[src/rtl/dispense_pkg.sv]
// Shared types and default constants for the dispense sequencer.
// Optional feature macro: DISPENSE_PAUSE_EN (adds a pause input to the top).
package dispense_pkg;

    typedef enum logic [1:0] {
        IDLE = 2'd0,
        RUN  = 2'd1,
        DONE = 2'd2
    } state_t;

    localparam int unsigned N_CH_DEFAULT     = 3;
    localparam int unsigned CNT_W_DEFAULT    = 5;
    localparam int unsigned TICK_DIV_DEFAULT = 20000000;

endpackage

[src/rtl/tick_prescaler.sv]
// Free-running tick prescaler: one-cycle tick every TICK_DIV clocks.
// clear forces the count to 0; hold freezes it and suppresses the tick.
module tick_prescaler
    import dispense_pkg::*;
#(
    parameter int unsigned TICK_DIV = TICK_DIV_DEFAULT
) (
    input  logic clk,
    input  logic reset,
    input  logic clear,
    input  logic hold,
    output logic tick
);

    localparam int unsigned PW = $clog2(TICK_DIV);
    localparam logic [PW-1:0] LAST = PW'(TICK_DIV - 1);

    logic [PW-1:0] count;

    // Tick fires on the last count of each period unless cleared or held
    always_comb begin
        tick = !clear && !hold && (count == LAST);
    end

    // Prescaler count: clear wins, hold freezes, otherwise count and wrap
    always_ff @(posedge clk) begin
        if (reset || clear) begin
            count <= '0;
        end else if (!hold) begin
            if (count == LAST) count <= '0;
            else               count <= count + 1'b1;
        end
    end

endmodule

[src/rtl/dispense_sequencer.sv]
// Multi-channel motor dispense sequencer (sequential or parallel runs).
// Optional feature macro: DISPENSE_PAUSE_EN adds a pause input that freezes a run.
module dispense_sequencer
    import dispense_pkg::*;
#(
    parameter int unsigned N_CH     = N_CH_DEFAULT,
    parameter int unsigned CNT_W    = CNT_W_DEFAULT,
    parameter int unsigned TICK_DIV = TICK_DIV_DEFAULT,
    localparam int unsigned AW      = (N_CH > 1) ? $clog2(N_CH) : 1
) (
    input  logic                  clk,
    input  logic                  reset,
    input  logic                  start,
    input  logic                  abort,
    input  logic                  mode,
    input  logic [N_CH*CNT_W-1:0] cycles,
`ifdef DISPENSE_PAUSE_EN
    input  logic                  pause,
`endif
    output logic [N_CH-1:0]       motors,
    output logic                  busy,
    output logic                  done,
    output logic [AW-1:0]         active_ch,
    output logic [CNT_W-1:0]      remaining
);

    state_t                       state, state_nxt;
    logic                         start_q;
    logic                         mode_q, mode_nxt;
    logic [N_CH-1:0][CNT_W-1:0]   cnt, cnt_nxt;
    logic [N_CH-1:0]              cnt_nz, cyc_nz;
    logic [AW-1:0]                first_ch;
    logic                         start_rise;
    logic                         tick;
    logic                         paused;

`ifdef DISPENSE_PAUSE_EN
    // Pause only matters while a run is in progress
    always_comb begin
        paused = (state == RUN) && pause;
    end
`else
    // No pause feature in this build
    always_comb begin
        paused = 1'b0;
    end
`endif

    tick_prescaler #(
        .TICK_DIV (TICK_DIV)
    ) u_prescaler (
        .clk   (clk),
        .reset (reset),
        .clear (state != RUN),
        .hold  (paused),
        .tick  (tick)
    );

    // Start edge detect, nonzero flags and lowest-index active channel
    always_comb begin
        start_rise = start && !start_q;
        first_ch   = '0;
        for (int unsigned i = 0; i < N_CH; i++) begin
            cnt_nz[i] = |cnt[i];
            cyc_nz[i] = |cycles[i*CNT_W +: CNT_W];
        end
        // Scan high to low so the lowest nonzero channel wins; empty channels are skipped
        for (int unsigned i = N_CH; i > 0; i--) begin
            if (cnt_nz[i-1]) first_ch = AW'(i - 1);
        end
    end

    // Next-state, counter load and decrement
    always_comb begin
        state_nxt = state;
        cnt_nxt   = cnt;
        mode_nxt  = mode_q;
        case (state)
            IDLE: begin
                if (start_rise && !abort) begin
                    mode_nxt = mode;
                    for (int unsigned i = 0; i < N_CH; i++) begin
                        cnt_nxt[i] = cycles[i*CNT_W +: CNT_W];
                    end
                    state_nxt = (|cyc_nz) ? RUN : DONE;
                end
            end
            RUN: begin
                if (abort) begin
                    cnt_nxt   = '0;
                    state_nxt = IDLE;
                end else if (tick) begin
                    // Sequential mode decrements only the active channel; the next
                    // nonzero channel becomes active on the same edge it reaches zero
                    for (int unsigned i = 0; i < N_CH; i++) begin
                        if (cnt_nz[i] && (mode_q || (AW'(i) == first_ch))) begin
                            cnt_nxt[i] = cnt[i] - 1'b1;
                        end
                    end
                    if (cnt_nxt == '0) state_nxt = DONE;
                end
            end
            DONE:    state_nxt = IDLE;
            default: state_nxt = IDLE;
        endcase
    end

    // Output decode from registered state and counters
    always_comb begin
        motors    = '0;
        active_ch = '0;
        remaining = '0;
        busy      = (state == RUN);
        done      = (state == DONE);
        if (state == RUN) begin
            for (int unsigned i = 0; i < N_CH; i++) begin
                if (!paused && cnt_nz[i] && (mode_q || (AW'(i) == first_ch))) begin
                    motors[i] = 1'b1;
                end
            end
            if (!mode_q) begin
                active_ch = first_ch;
                for (int unsigned i = 0; i < N_CH; i++) begin
                    if (AW'(i) == first_ch) remaining = cnt[i];
                end
            end else begin
                for (int unsigned i = 0; i < N_CH; i++) begin
                    if (cnt[i] > remaining) remaining = cnt[i];
                end
            end
        end
    end

    // State, mode, counters and start-edge register
    always_ff @(posedge clk) begin
        if (reset) begin
            state   <= IDLE;
            start_q <= 1'b0;
            mode_q  <= 1'b0;
            cnt     <= '0;
        end else begin
            state   <= state_nxt;
            start_q <= start;
            mode_q  <= mode_nxt;
            cnt     <= cnt_nxt;
        end
    end

endmodule

[config.mk]
export PLATFORM = ihp-sg13g2
export DESIGN_NAME = dispense_sequencer
export DESIGN_NICKNAME = d
export VERILOG_FILES = /design/src/rtl/dispense_pkg.sv /design/src/rtl/tick_prescaler.sv /design/src/rtl/dispense_sequencer.sv
export SDC_FILE = /design/constraint.sdc
export NUM_CORES = 1
export LEC_CHECK = 0
export BUFFER_PORTS_ARGS = -buffer_cell sg13g2_buf_2
export CAP_MARGIN = 10
export CORE_ASPECT_RATIO = 1.2
export CORE_MARGIN = 22
export CORE_UTILIZATION = 35
export CTS_CLUSTER_SIZE = 7
export DETAILED_ROUTE_END_ITERATION = 16
export MAX_ROUTING_LAYER = Metal4
export PLACE_DENSITY = 0.55
export SLEW_MARGIN = 20
export SYNTH_ARGS = -nofsm -noshare
export SYNTH_HDL_FRONTEND = slang
export SYNTH_SLANG_ARGS = --single-unit
[constraint.sdc]
create_clock -name clk -period 2.3 [get_ports clk]
set_clock_uncertainty 0.15 [all_clocks]
set_input_delay 0.115 -clock clk [delete_from_list [all_inputs] [get_ports clk]]
set_output_delay 0.115 -clock clk [all_outputs]
set_load 0.05 [all_outputs]
==> reports/qor.csv, run 1 <==
metric,value,unit
Core Area,0.0158,mm^2
# diodes,0,
clock sinks,44,
CP Launch Type,flip-flop,
DRT iter0 DRCs,150,
Syn Inst Count,417,
final wirelength,11.9,mm
via count,3035,
Die Y,184,um
cell area power density,278,mW/mm^2
required time worst endpoint,2.04,ns
first-pass GRT wire length,18.9,mm
Worst-Margin Slew,0.406,ns
CP cell instances,"nand2b_1, nand2b_1, and3_1, o21ai_1, a221oi_1, o21ai_1, buf_2, mux2_1, a221oi_1, buf_4",
Avg WL per Cell,23.2,um
Overflow after GRT,0,
Critical Path Fanout Max,6,
IO Count,32,
worst-skew pair later-pin latency,0.24,ns
GP Congestion,0.647,
Fmax,464,MHz
share of layout cells above drive strength 1,0.0971,
Pleak,592,nW
Sw Share,0.244,
"Avg Cell Area, Syn",13.7,um^2
Sw Pwr,0.000444,W
fin area,0.00657,mm^2
CP startpoint,cnt[9]$_SDFFE_PP0P_,
r2r startpoint,u_prescaler.count[1]$_SDFF_PP0_,
number of library cell types mapped by synthesis,33,
CTS tree,built,
Setup CP Type,flip-flop to output pin,
Metal4 WL,418,um
Sequential Power Share,0.598,
Clock power frac,0.183,
Yosys reg bits,44,
cts bufs inserted,9,
area of the multi-input gates,0.00316,mm^2
Area Growth Syn to Fin,15.3,%
vias in the first global route,3048,
"Cell Area, Placed",0.00621,mm^2
status,finished clean,
post-detailed-route count of antenna-violating nets,0,
YS warnings,1,
Internal,0.00138,W
Post-Place Cells,488,
"non-filler cells, final",515,
"CP delay by family, top",compound AO/OA/AOI/OAI gates,
post-route minimum period,2.15,ns
Mapped Area,0.00569,mm^2
max-cap viol count,0,
Clock Tree Buf Depth,2,
Slowest Stage Delay on Critical Path,0.27,ns
max_slew headroom,0.838,
routed length on Metal2,6.79,mm
Crit path arrival time,1.89,ns
Buf/Inv on CP,2,
Max VDD drop,2.57,mV
storage element area,0.00216,mm^2
Final period util,0.937,
initial antenna violation count,0,
DP Wirelength,9.50,mm
# setup viols final,0,
CTS root buf,buf_4,
Comb pwr share,0.218,
Hold WC Path Type,input pin to flip-flop,
clk slew on worst S/H paths,0.05,ns
CTS H-tree depth,3,
routed wl Metal3,4.73,mm
max-fanout violation count,0,
setup TNS,0,ns
DRC,0,
sequential area share after synthesis,0.379,
Worst Hold Launch,cycles[12],
GRT Util Overall,0.0778,
top routing layer used,Metal4,
Core Rows,36,
Layout Nets,533,
largest net degree at the start of global routing,9,
Die W,160,um
fin. max-slew vios,0,
power consumption,0.00182,W
IO Port Bufs,31,
"Hold Vio Cnt, Final",0,
cell with the biggest individual delay on the critical path,a221oi_1,
Fin Hold WS,0.0205,ns
initial core utilization,0.360,
DR vias/cell,5.89,
crit path capture type,output pin,
fillers,1042,
First-pass DRT Iterations,4,
die area,0.0295,mm^2
# Taps,0,
[synthesized netlist by cell type]
library cell	count	area share
a21o_1	2	0.0045
a21oi_1	30	0.048
a221oi_1	8	0.020
a22oi_1	11	0.021
and2_1	15	0.024
and3_1	1	0.0022
and3_2	1	0.0022
and4_1	7	0.018
buf_1	24	0.031
buf_2	6	0.0096
buf_4	1	0.0025
buf_8	2	0.0083
dfrbpq_1	44	0.38
inv_1	16	0.015
mux2_1	5	0.016
nand2_1	33	0.042
nand2_2	1	0.0019
nand2b_1	21	0.033
nand3_1	14	0.022
nand3b_1	2	0.0045
nand4_1	7	0.013
nor2_1	62	0.079
nor2b_1	12	0.019
nor3_1	14	0.022
nor3_2	1	0.0029
nor4_1	8	0.015
nor4_2	2	0.0076
o21ai_1	29	0.046
or2_1	6	0.0096
or3_1	2	0.0045
tiehi	1	0.0013
xnor2_1	18	0.046
xor2_1	11	0.028
[cell type report]
type / instances / area share
multi-input combinational: 323 / 0.481
timing repair buffer: 75 / 0.105
tie: 44 / 0.0486
clock inverter: 4 / 0.00332
inverter: 16 / 0.0133
clock buffer: 9 / 0.0199
sequential: 44 / 0.329
[metrics by stage]
stage / utilization / setup WS [ns]
floorplan: - / 0.277
global placement: 0.393 / 0.372
detailed placement: 0.393 / 0.325
CTS: 0.412 / 0.0533
global route: 0.415 / -0.0195
finish: 0.415 / 0.146
[worst paths after layout]
check	to	slack (ns)	cells after the start
hold / removal	cnt[12]$_SDFFE_PP0P_	0.02	4
setup reg to reg	cnt[5]$_SDFFE_PP0P_	0.24	9
hold reg to reg	mode_q$_SDFFE_PP0P_	0.16	2
setup / recovery	remaining[2]	0.15	10
[flip-flops by register name (all words and copies together) (netlist names)]
signal / count
state: 2
u_prescaler.count: 25
start_q: 1
cnt: 15
mode_q: 1
[kinds of logic after synthesis]
logic type,share of synthesized area
flip-flops,0.379
multiplexers,0.0159
other,0.00127
AO/OA/AOI/OAI,0.140
buffers and inverters,0.0663
XOR/XNOR,0.0739
AND/OR/NAND/NOR,0.324
[repair_timing]
action | in CTS | in global routing
hold endpoints to repair | 11 | 0
gates resized for setup | 0 | 5
setup buffers | 0 | 5
setup endpoints to repair | 0 | 3
hold buffers | 9 | 0
[power by group through the flow]
| stage | sequential, W | clock (W) | combinational (W) |
|---|---|---|---|
| after floorplan | 0.00109 | 0 | 0.000307 |
| after global placement | 0.00110 | 0 | 0.000374 |
| after detailed placement | 0.00110 | 0 | 0.000374 |
| after CTS | 0.00109 | 0.000349 | 0.000386 |
| after global routing | 0.00109 | 0.000375 | 0.000440 |
| final | 0.00109 | 0.000334 | 0.000399 |
[layer usage]
metal   up-vias  global-route usage
Metal4        0             0.00249
Metal2     1358               0.153
Metal1     1598                   -
Metal3       79              0.0777
Metal5        -                   -
[cell usage in the layout, fill, tap and decap left out, types with 8 or more instances in the layout]
cell type      netlist  final
nor4_1               8      8
dlygate4sd3_1        0      9
buf_1               24     33
a21oi_1             30     30
nand2b_1            21     21
nand3_1             14     14
nor2_1              62     62
nor3_1              14     14
buf_4                1     10
xor2_1              11     11
nand2_1             33     33
o21ai_1             29     29
buf_2                6     32
and2_1              15     15
a22oi_1             11     11
tiehi                1     44
a221oi_1             8      8
xnor2_1             18     18
dfrbpq_1            44     42
nor2b_1             12     11
inv_1               16     20
[worst min-delay path: cells and delay by family]
family / cells / cell delay, ns
compound gates: 2 / 0.12
simple gates: 1 / 0.07
buf+inv: 1 / 0.06
Power figures use the tool's default switching activity.
==> run 2, diff against run 1 <==
ABC_AREA = 1   (was unset)
clock period = 2.46 ns   (was 2.3 ns; I/O delays follow)
==> reports/qor.csv, run 2 <==
metric,value,unit
Clock power frac,0.176,
R2R depth,12,
# diodes,0,
first-pass GRT wire length,16.8,mm
# Taps,0,
cell area power density,276,mW/mm^2
CTS H-tree depth,3,
share of layout cells above drive strength 1,0.107,
YS warnings,1,
DRT iter0 DRCs,167,
largest net degree at the start of global routing,9,
CP Launch Type,flip-flop,
Post-Place Cells,474,
Sw Share,0.250,
Crit path arrival time,2.23,ns
number of library cell types mapped by synthesis,27,
max_slew headroom,0.890,
Overflow after GRT,0,
setup TNS,0,ns
CTS tree,built,
Slowest Stage Delay on Critical Path,0.39,ns
CTS root buf,buf_4,
worst-skew pair later-pin latency,0.23,ns
"Hold Vio Cnt, Final",0,
Post-synth top cells,"60 x inv_1, 55 x nand2_1, 52 x nor2_1",
WHS Path Cells,4,
Sequential Power Share,0.605,
Yosys reg bits,44,
max reg flops,25,
"Cell Area, Placed",0.00572,mm^2
max-fanout violation count,0,
Core Rows,34,
Comb pwr share,0.218,
"commonest non-fill, non-tap cell in the layout",inv_1,
initial core utilization,0.360,
Max VDD drop,1.92,mV
max-cap viol count,0,
status,finished clean,
GP Congestion,0.613,
First-pass DRT Iterations,4,
main flop type after synthesis,dfrbpq_1,
Internal,0.00128,W
area of the multi-input gates,0.00255,mm^2
clock sinks,44,
Core Area,0.0141,mm^2
via count,2887,
Hold WC Path Type,input pin to flip-flop,
Clock Tree Buf Depth,2,
fillers,934,
Setup CP Type,flip-flop to flip-flop,
IO Count,32,
cts bufs inserted,9,
clk slew on worst S/H paths,0.05,ns
sequential area share after synthesis,0.423,
post-detailed-route count of antenna-violating nets,0,
vias in the first global route,2742,
DR vias/cell,5.71,
fin. max-slew vios,0,
Die Y,176,um
DP Wirelength,8.60,mm
"non-filler cells, final",506,
"Avg Cell Area, Syn",12.9,um^2
DRC,0,
Area Growth Syn to Fin,21.6,%
Die W,154,um
Critical Path Fanout Max,7,
Top Registers,"u_prescaler.count x25, cnt x15, state x2",
Worst-Margin Slew,0.277,ns
top cell type's share of synthesized area,0.423,
Avg WL per Cell,20.8,um
Pleak,508,nW
storage element area,0.00216,mm^2
RSZ-0062 raised after global routing,false,
cell taking the most area after synthesis,dfrbpq_1,
Sw Pwr,0.000427,W
initial antenna violation count,0,
IO Port Bufs,31,
# setup viols final,0,
Post-CTS Setup Inserts,0,
Syn Inst Count,395,
most numerous cell in the Yosys netlist,inv_1,
most frequent cells in the layout,"64 x inv_1, 55 x nand2_1, 51 x nor2_1",
post-route minimum period,2.27,ns
required time worst endpoint,2.43,ns
cell with the biggest individual delay on the critical path,dlygate4sd3_1,
die area,0.0271,mm^2
GRT Util Overall,0.0761,
Final period util,0.921,
CP dominant cell by count,nand2_1,
Fmax,441,MHz
crit path capture type,flip-flop,
Mapped Area,0.00509,mm^2
fin area,0.00619,mm^2
CP cell instances,"nor2_1, nand3_1, nor2_2, inv_2, a21oi_1, nand2_1, nor2_2, nand2_1, xnor2_1, nand2_1, a221oi_1, dlygate4sd3_1",
final wirelength,10.5,mm
Layout Nets,524,
largest cells by area after synthesis,"dfrbpq_1 42%, nand2_1 7.8%, nor2_1 7.4%",
most flop-heavy register,u_prescaler.count,
## run 2: cell types whose count changed in the layout (fill, tap and decap cells not counted), sizes merged, moves of 11 or more
cell    change
nand2b     -14
nand2      +24
xnor2      -12
xor2       -11
inv        +45
buf        -23
nor3       +15
## run 2: power by group through the flow
stage	Clock [W]	Combinational, W	Sequential [W]
3_3_place_gp	0	0.000349	0.00105
6_report	0.000301	0.000373	0.00103
3_5_place_dp	0	0.000348	0.00105
4_1_cts	0.000319	0.000370	0.00103
5_1_grt	0.000346	0.000418	0.00104
2_1_floorplan	0	0.000261	0.00104
## run 2: final cells by class
cell class,count,area share
tie cells,44,0.0516
flip-flops and latches,44,0.348
multi-input cells,282,0.412
clock buffers,9,0.0211
inverters,61,0.0539
repair buffers,62,0.110
clock inverters,4,0.00352
## run 2: critical path, delay by kind of cell (launching register included)
family / cells / cell delay, ns
xor+xnor: 1 / 0.08
compound gates: 2 / 0.27
flops: 1 / 0.24
simple gates: 7 / 0.93
buf+inv: 2 / 0.50
## run 2: cells by family (layout without fill, tap and decap cells)
| family | after synthesis | in the layout | share of synthesized area |
|---|---|---|---|
| compound gates | 78 | 78 | 0.152 |
| other cells | 1 | 44 | 0.00143 |
| flops | 44 | 44 | 0.423 |
| xor+xnor | 6 | 6 | 0.0171 |
| simple gates | 198 | 198 | 0.330 |
| buf+inv | 68 | 136 | 0.0756 |
## run 2: final timing paths
kind | start | end | slack, ns
hold / removal | abort | mode_q$_SDFFE_PP0P_ | 0.01
setup reg to reg | cnt[0]$_SDFFE_PP0P_ | cnt[8]$_SDFFE_PP0P_ | 0.19
setup / recovery | cnt[0]$_SDFFE_PP0P_ | cnt[8]$_SDFFE_PP0P_ | 0.19
hold reg to reg | u_prescaler.count[0]$_SDFF_PP0_ | u_prescaler.count[0]$_SDFF_PP0_ | 0.14
## run 2: repair_timing
item / CTS / global route
gates resized for setup: 0 / 2
setup endpoints to repair: 0 / 4
hold buffers: 19 / 0
hold endpoints to repair: 19 / 0
## run 2: per-layer routing
metal   global-route usage  routed length [um]  part of all wire
Metal2               0.156                5790              0.55
Metal3              0.0734                4000              0.38
Metal4                   0                 737             0.070
Metal5                   -                   0                 0
## run 2: through the flow
step,hold slack (ns),setup slack (ns),total power (W),utilization
floorplan,0.0288,0.393,0.00130,-
global placement,0.119,0.358,0.00140,0.405
detailed placement,0.132,0.364,0.00140,0.405
CTS,0.0124,0.188,0.00172,0.438
global route,0.0170,0.0220,0.00180,0.438
finish,0.0120,0.194,0.00171,0.438
==> run 3, diff against run 2 <==
CORE_MARGIN = 20   (was 22)
==> reports/qor.csv, run 3 (synthesis gave the netlist of run 2 again) <==
metric,value,unit
IO Port Bufs,31,
status,finished clean,
Worst Hold Launch,abort,
Worst-Margin Slew,0.312,ns
routed length on Metal2,6.17,mm
Area Growth Syn to Fin,22.3,%
max reg flops,25,
max_slew headroom,0.876,
most flop-heavy register,u_prescaler.count,
Max VDD drop,2.18,mV
"Cell Area, Placed",0.00571,mm^2
Avg WL per Cell,21.6,um
Final period util,0.920,
CP Launch Type,flip-flop,
fin util,0.441,
r2r startpoint,cnt[0]$_SDFFE_PP0P_,
First-pass DRT Iterations,4,
fin area,0.00623,mm^2
CP startpoint,cnt[3]$_SDFFE_PP0P_,
Critical Path Fanout Max,6,
clock sinks,44,
max-fanout violation count,0,
most frequent cells in the layout,"64 x inv_1, 54 x nand2_1, 51 x nor2_1",
CTS root buf,buf_4,
GRT Util Overall,0.0843,
R2R setup slack,0.23,ns
end point of the critical path,remaining[2],
# setup viols final,0,
post-route minimum period,2.26,ns
"non-filler cells, final",510,
via count,2944,
worst-skew pair later-pin latency,0.24,ns
CTS tree,built,
initial antenna violation count,0,
Post-Place Cells,473,
cts bufs inserted,9,
share of layout cells above drive strength 1,0.108,
R2R depth,12,
vias in the first global route,2832,
Die Y,172,um
fillers,942,
required time worst endpoint,2.19,ns
Fmax,442,MHz
RSZ-0062 raised after global routing,false,
Hold WC Path Type,input pin to flip-flop,
cell area power density,278,mW/mm^2
Pleak,506,nW
# diodes,0,
Metal4 WL,669,um
Top Registers,"u_prescaler.count x25, cnt x15, state x2",
DRC,0,
DP Wirelength,8.64,mm
Clock Tree Buf Depth,2,
DRT iter0 DRCs,184,
final wirelength,11.0,mm
"Hold Vio Cnt, Final",0,
worst reg2reg path endpoint,cnt[8]$_SDFFE_PP0P_,
crit path capture type,output pin,
routed wl Metal3,4.19,mm
Die W,150,um
Setup CP Type,flip-flop to output pin,
IO Count,32,
Core Area,0.0141,mm^2
first-pass GRT wire length,17.7,mm
initial core utilization,0.360,
max-cap viol count,0,
largest net degree at the start of global routing,9,
Crit path arrival time,1.99,ns
setup TNS,0,ns
post-detailed-route count of antenna-violating nets,0,
Layout Nets,528,
"commonest non-fill, non-tap cell in the layout",inv_1,
Core Rows,34,
clk slew on worst S/H paths,0.05,ns
fin. max-slew vios,0,
Overflow after GRT,0,
GP Congestion,0.561,
CTS H-tree depth,3,
# Taps,0,
DR vias/cell,5.77,
die area,0.0258,mm^2
-- run 3: cell count changes in the layout (fill, tap and decap cells not counted), sizes merged --
cell  before  now
buf       52   56
-- run 3: worst min path at each step --
stage                                      end  slack (ns)  cells past startpoint
5_1_grt                    mode_q$_SDFFE_PP0P_        0.02                      4
3_5_place_dp   u_prescaler.count[0]$_SDFF_PP0_        0.13                      1
3_3_place_gp   u_prescaler.count[0]$_SDFF_PP0_        0.12                      1
4_1_cts                    mode_q$_SDFFE_PP0P_       0.007                      4
6_report                   mode_q$_SDFFE_PP0P_       0.007                      4
2_1_floorplan             cnt[11]$_SDFFE_PP0P_        0.03                      1
-- run 3: what timing repair did --
action | CTS | global route
gates resized for setup | 0 | 3
endpoints found under the setup margin | 0 | 7
hold endpoints to repair | 19 | 0
setup buffers | 0 | 5
hold buffers | 19 | 0
-- run 3: metrics by stage --
step	power [W]	hold slack (ns)	worst slack, ns
floorplan	0.00130	0.0288	0.393
global placement	0.00140	0.118	0.328
detailed placement	0.00140	0.131	0.296
CTS	0.00173	0.00664	0.0468
global route	0.00182	0.0173	0.00771
finish	0.00173	0.00733	0.197
-- run 3: final cells by class --
cell class,count,area [um^2],share of cell area
timing repair buffer,66,708,0.114
tie,44,319,0.0513
clock buffer,9,131,0.0210
sequential,44,2160,0.346
clock inverter,4,21.8,0.00350
inverter,61,334,0.0536
multi-input combinational,282,2560,0.411
-- run 3: report_power, final --
| part | total (W) | switching (W) | internal (W) |
|---|---|---|---|
| clock network | 0.000310 | 0.000170 | 0.000139 |
| logic | 0.000386 | 0.000245 | 0.000141 |
| registers | 0.00103 | 0.0000290 | 0.00100 |
| total | 0.00173 | 0.000444 | 0.00129 |
-- run 3: metal layers --
layer   up-vias  share of wire  global-route usage
Metal1     1548              -                   -
Metal2     1311           0.56               0.174
Metal3       85           0.38              0.0798
Metal4        0          0.061                   0
Metal5        -              0                   -
-- run 3: critical path, stage by stage (launching register included) --
cell and delay [ns]:
dfrbpq_1 0.28, inv_1 0.10, a22oi_1 0.10, o21ai_1 0.07
nand3_1 0.08, nand2_1 0.14, nand2_1 0.06, nand2_1 0.13
xnor2_1 0.13, nor2_1 0.06, nand3_1 0.16, buf_1 0.11
nand3_1 0.04, nand3_1 0.09, nand2_1 0.05, buf_2 0.14
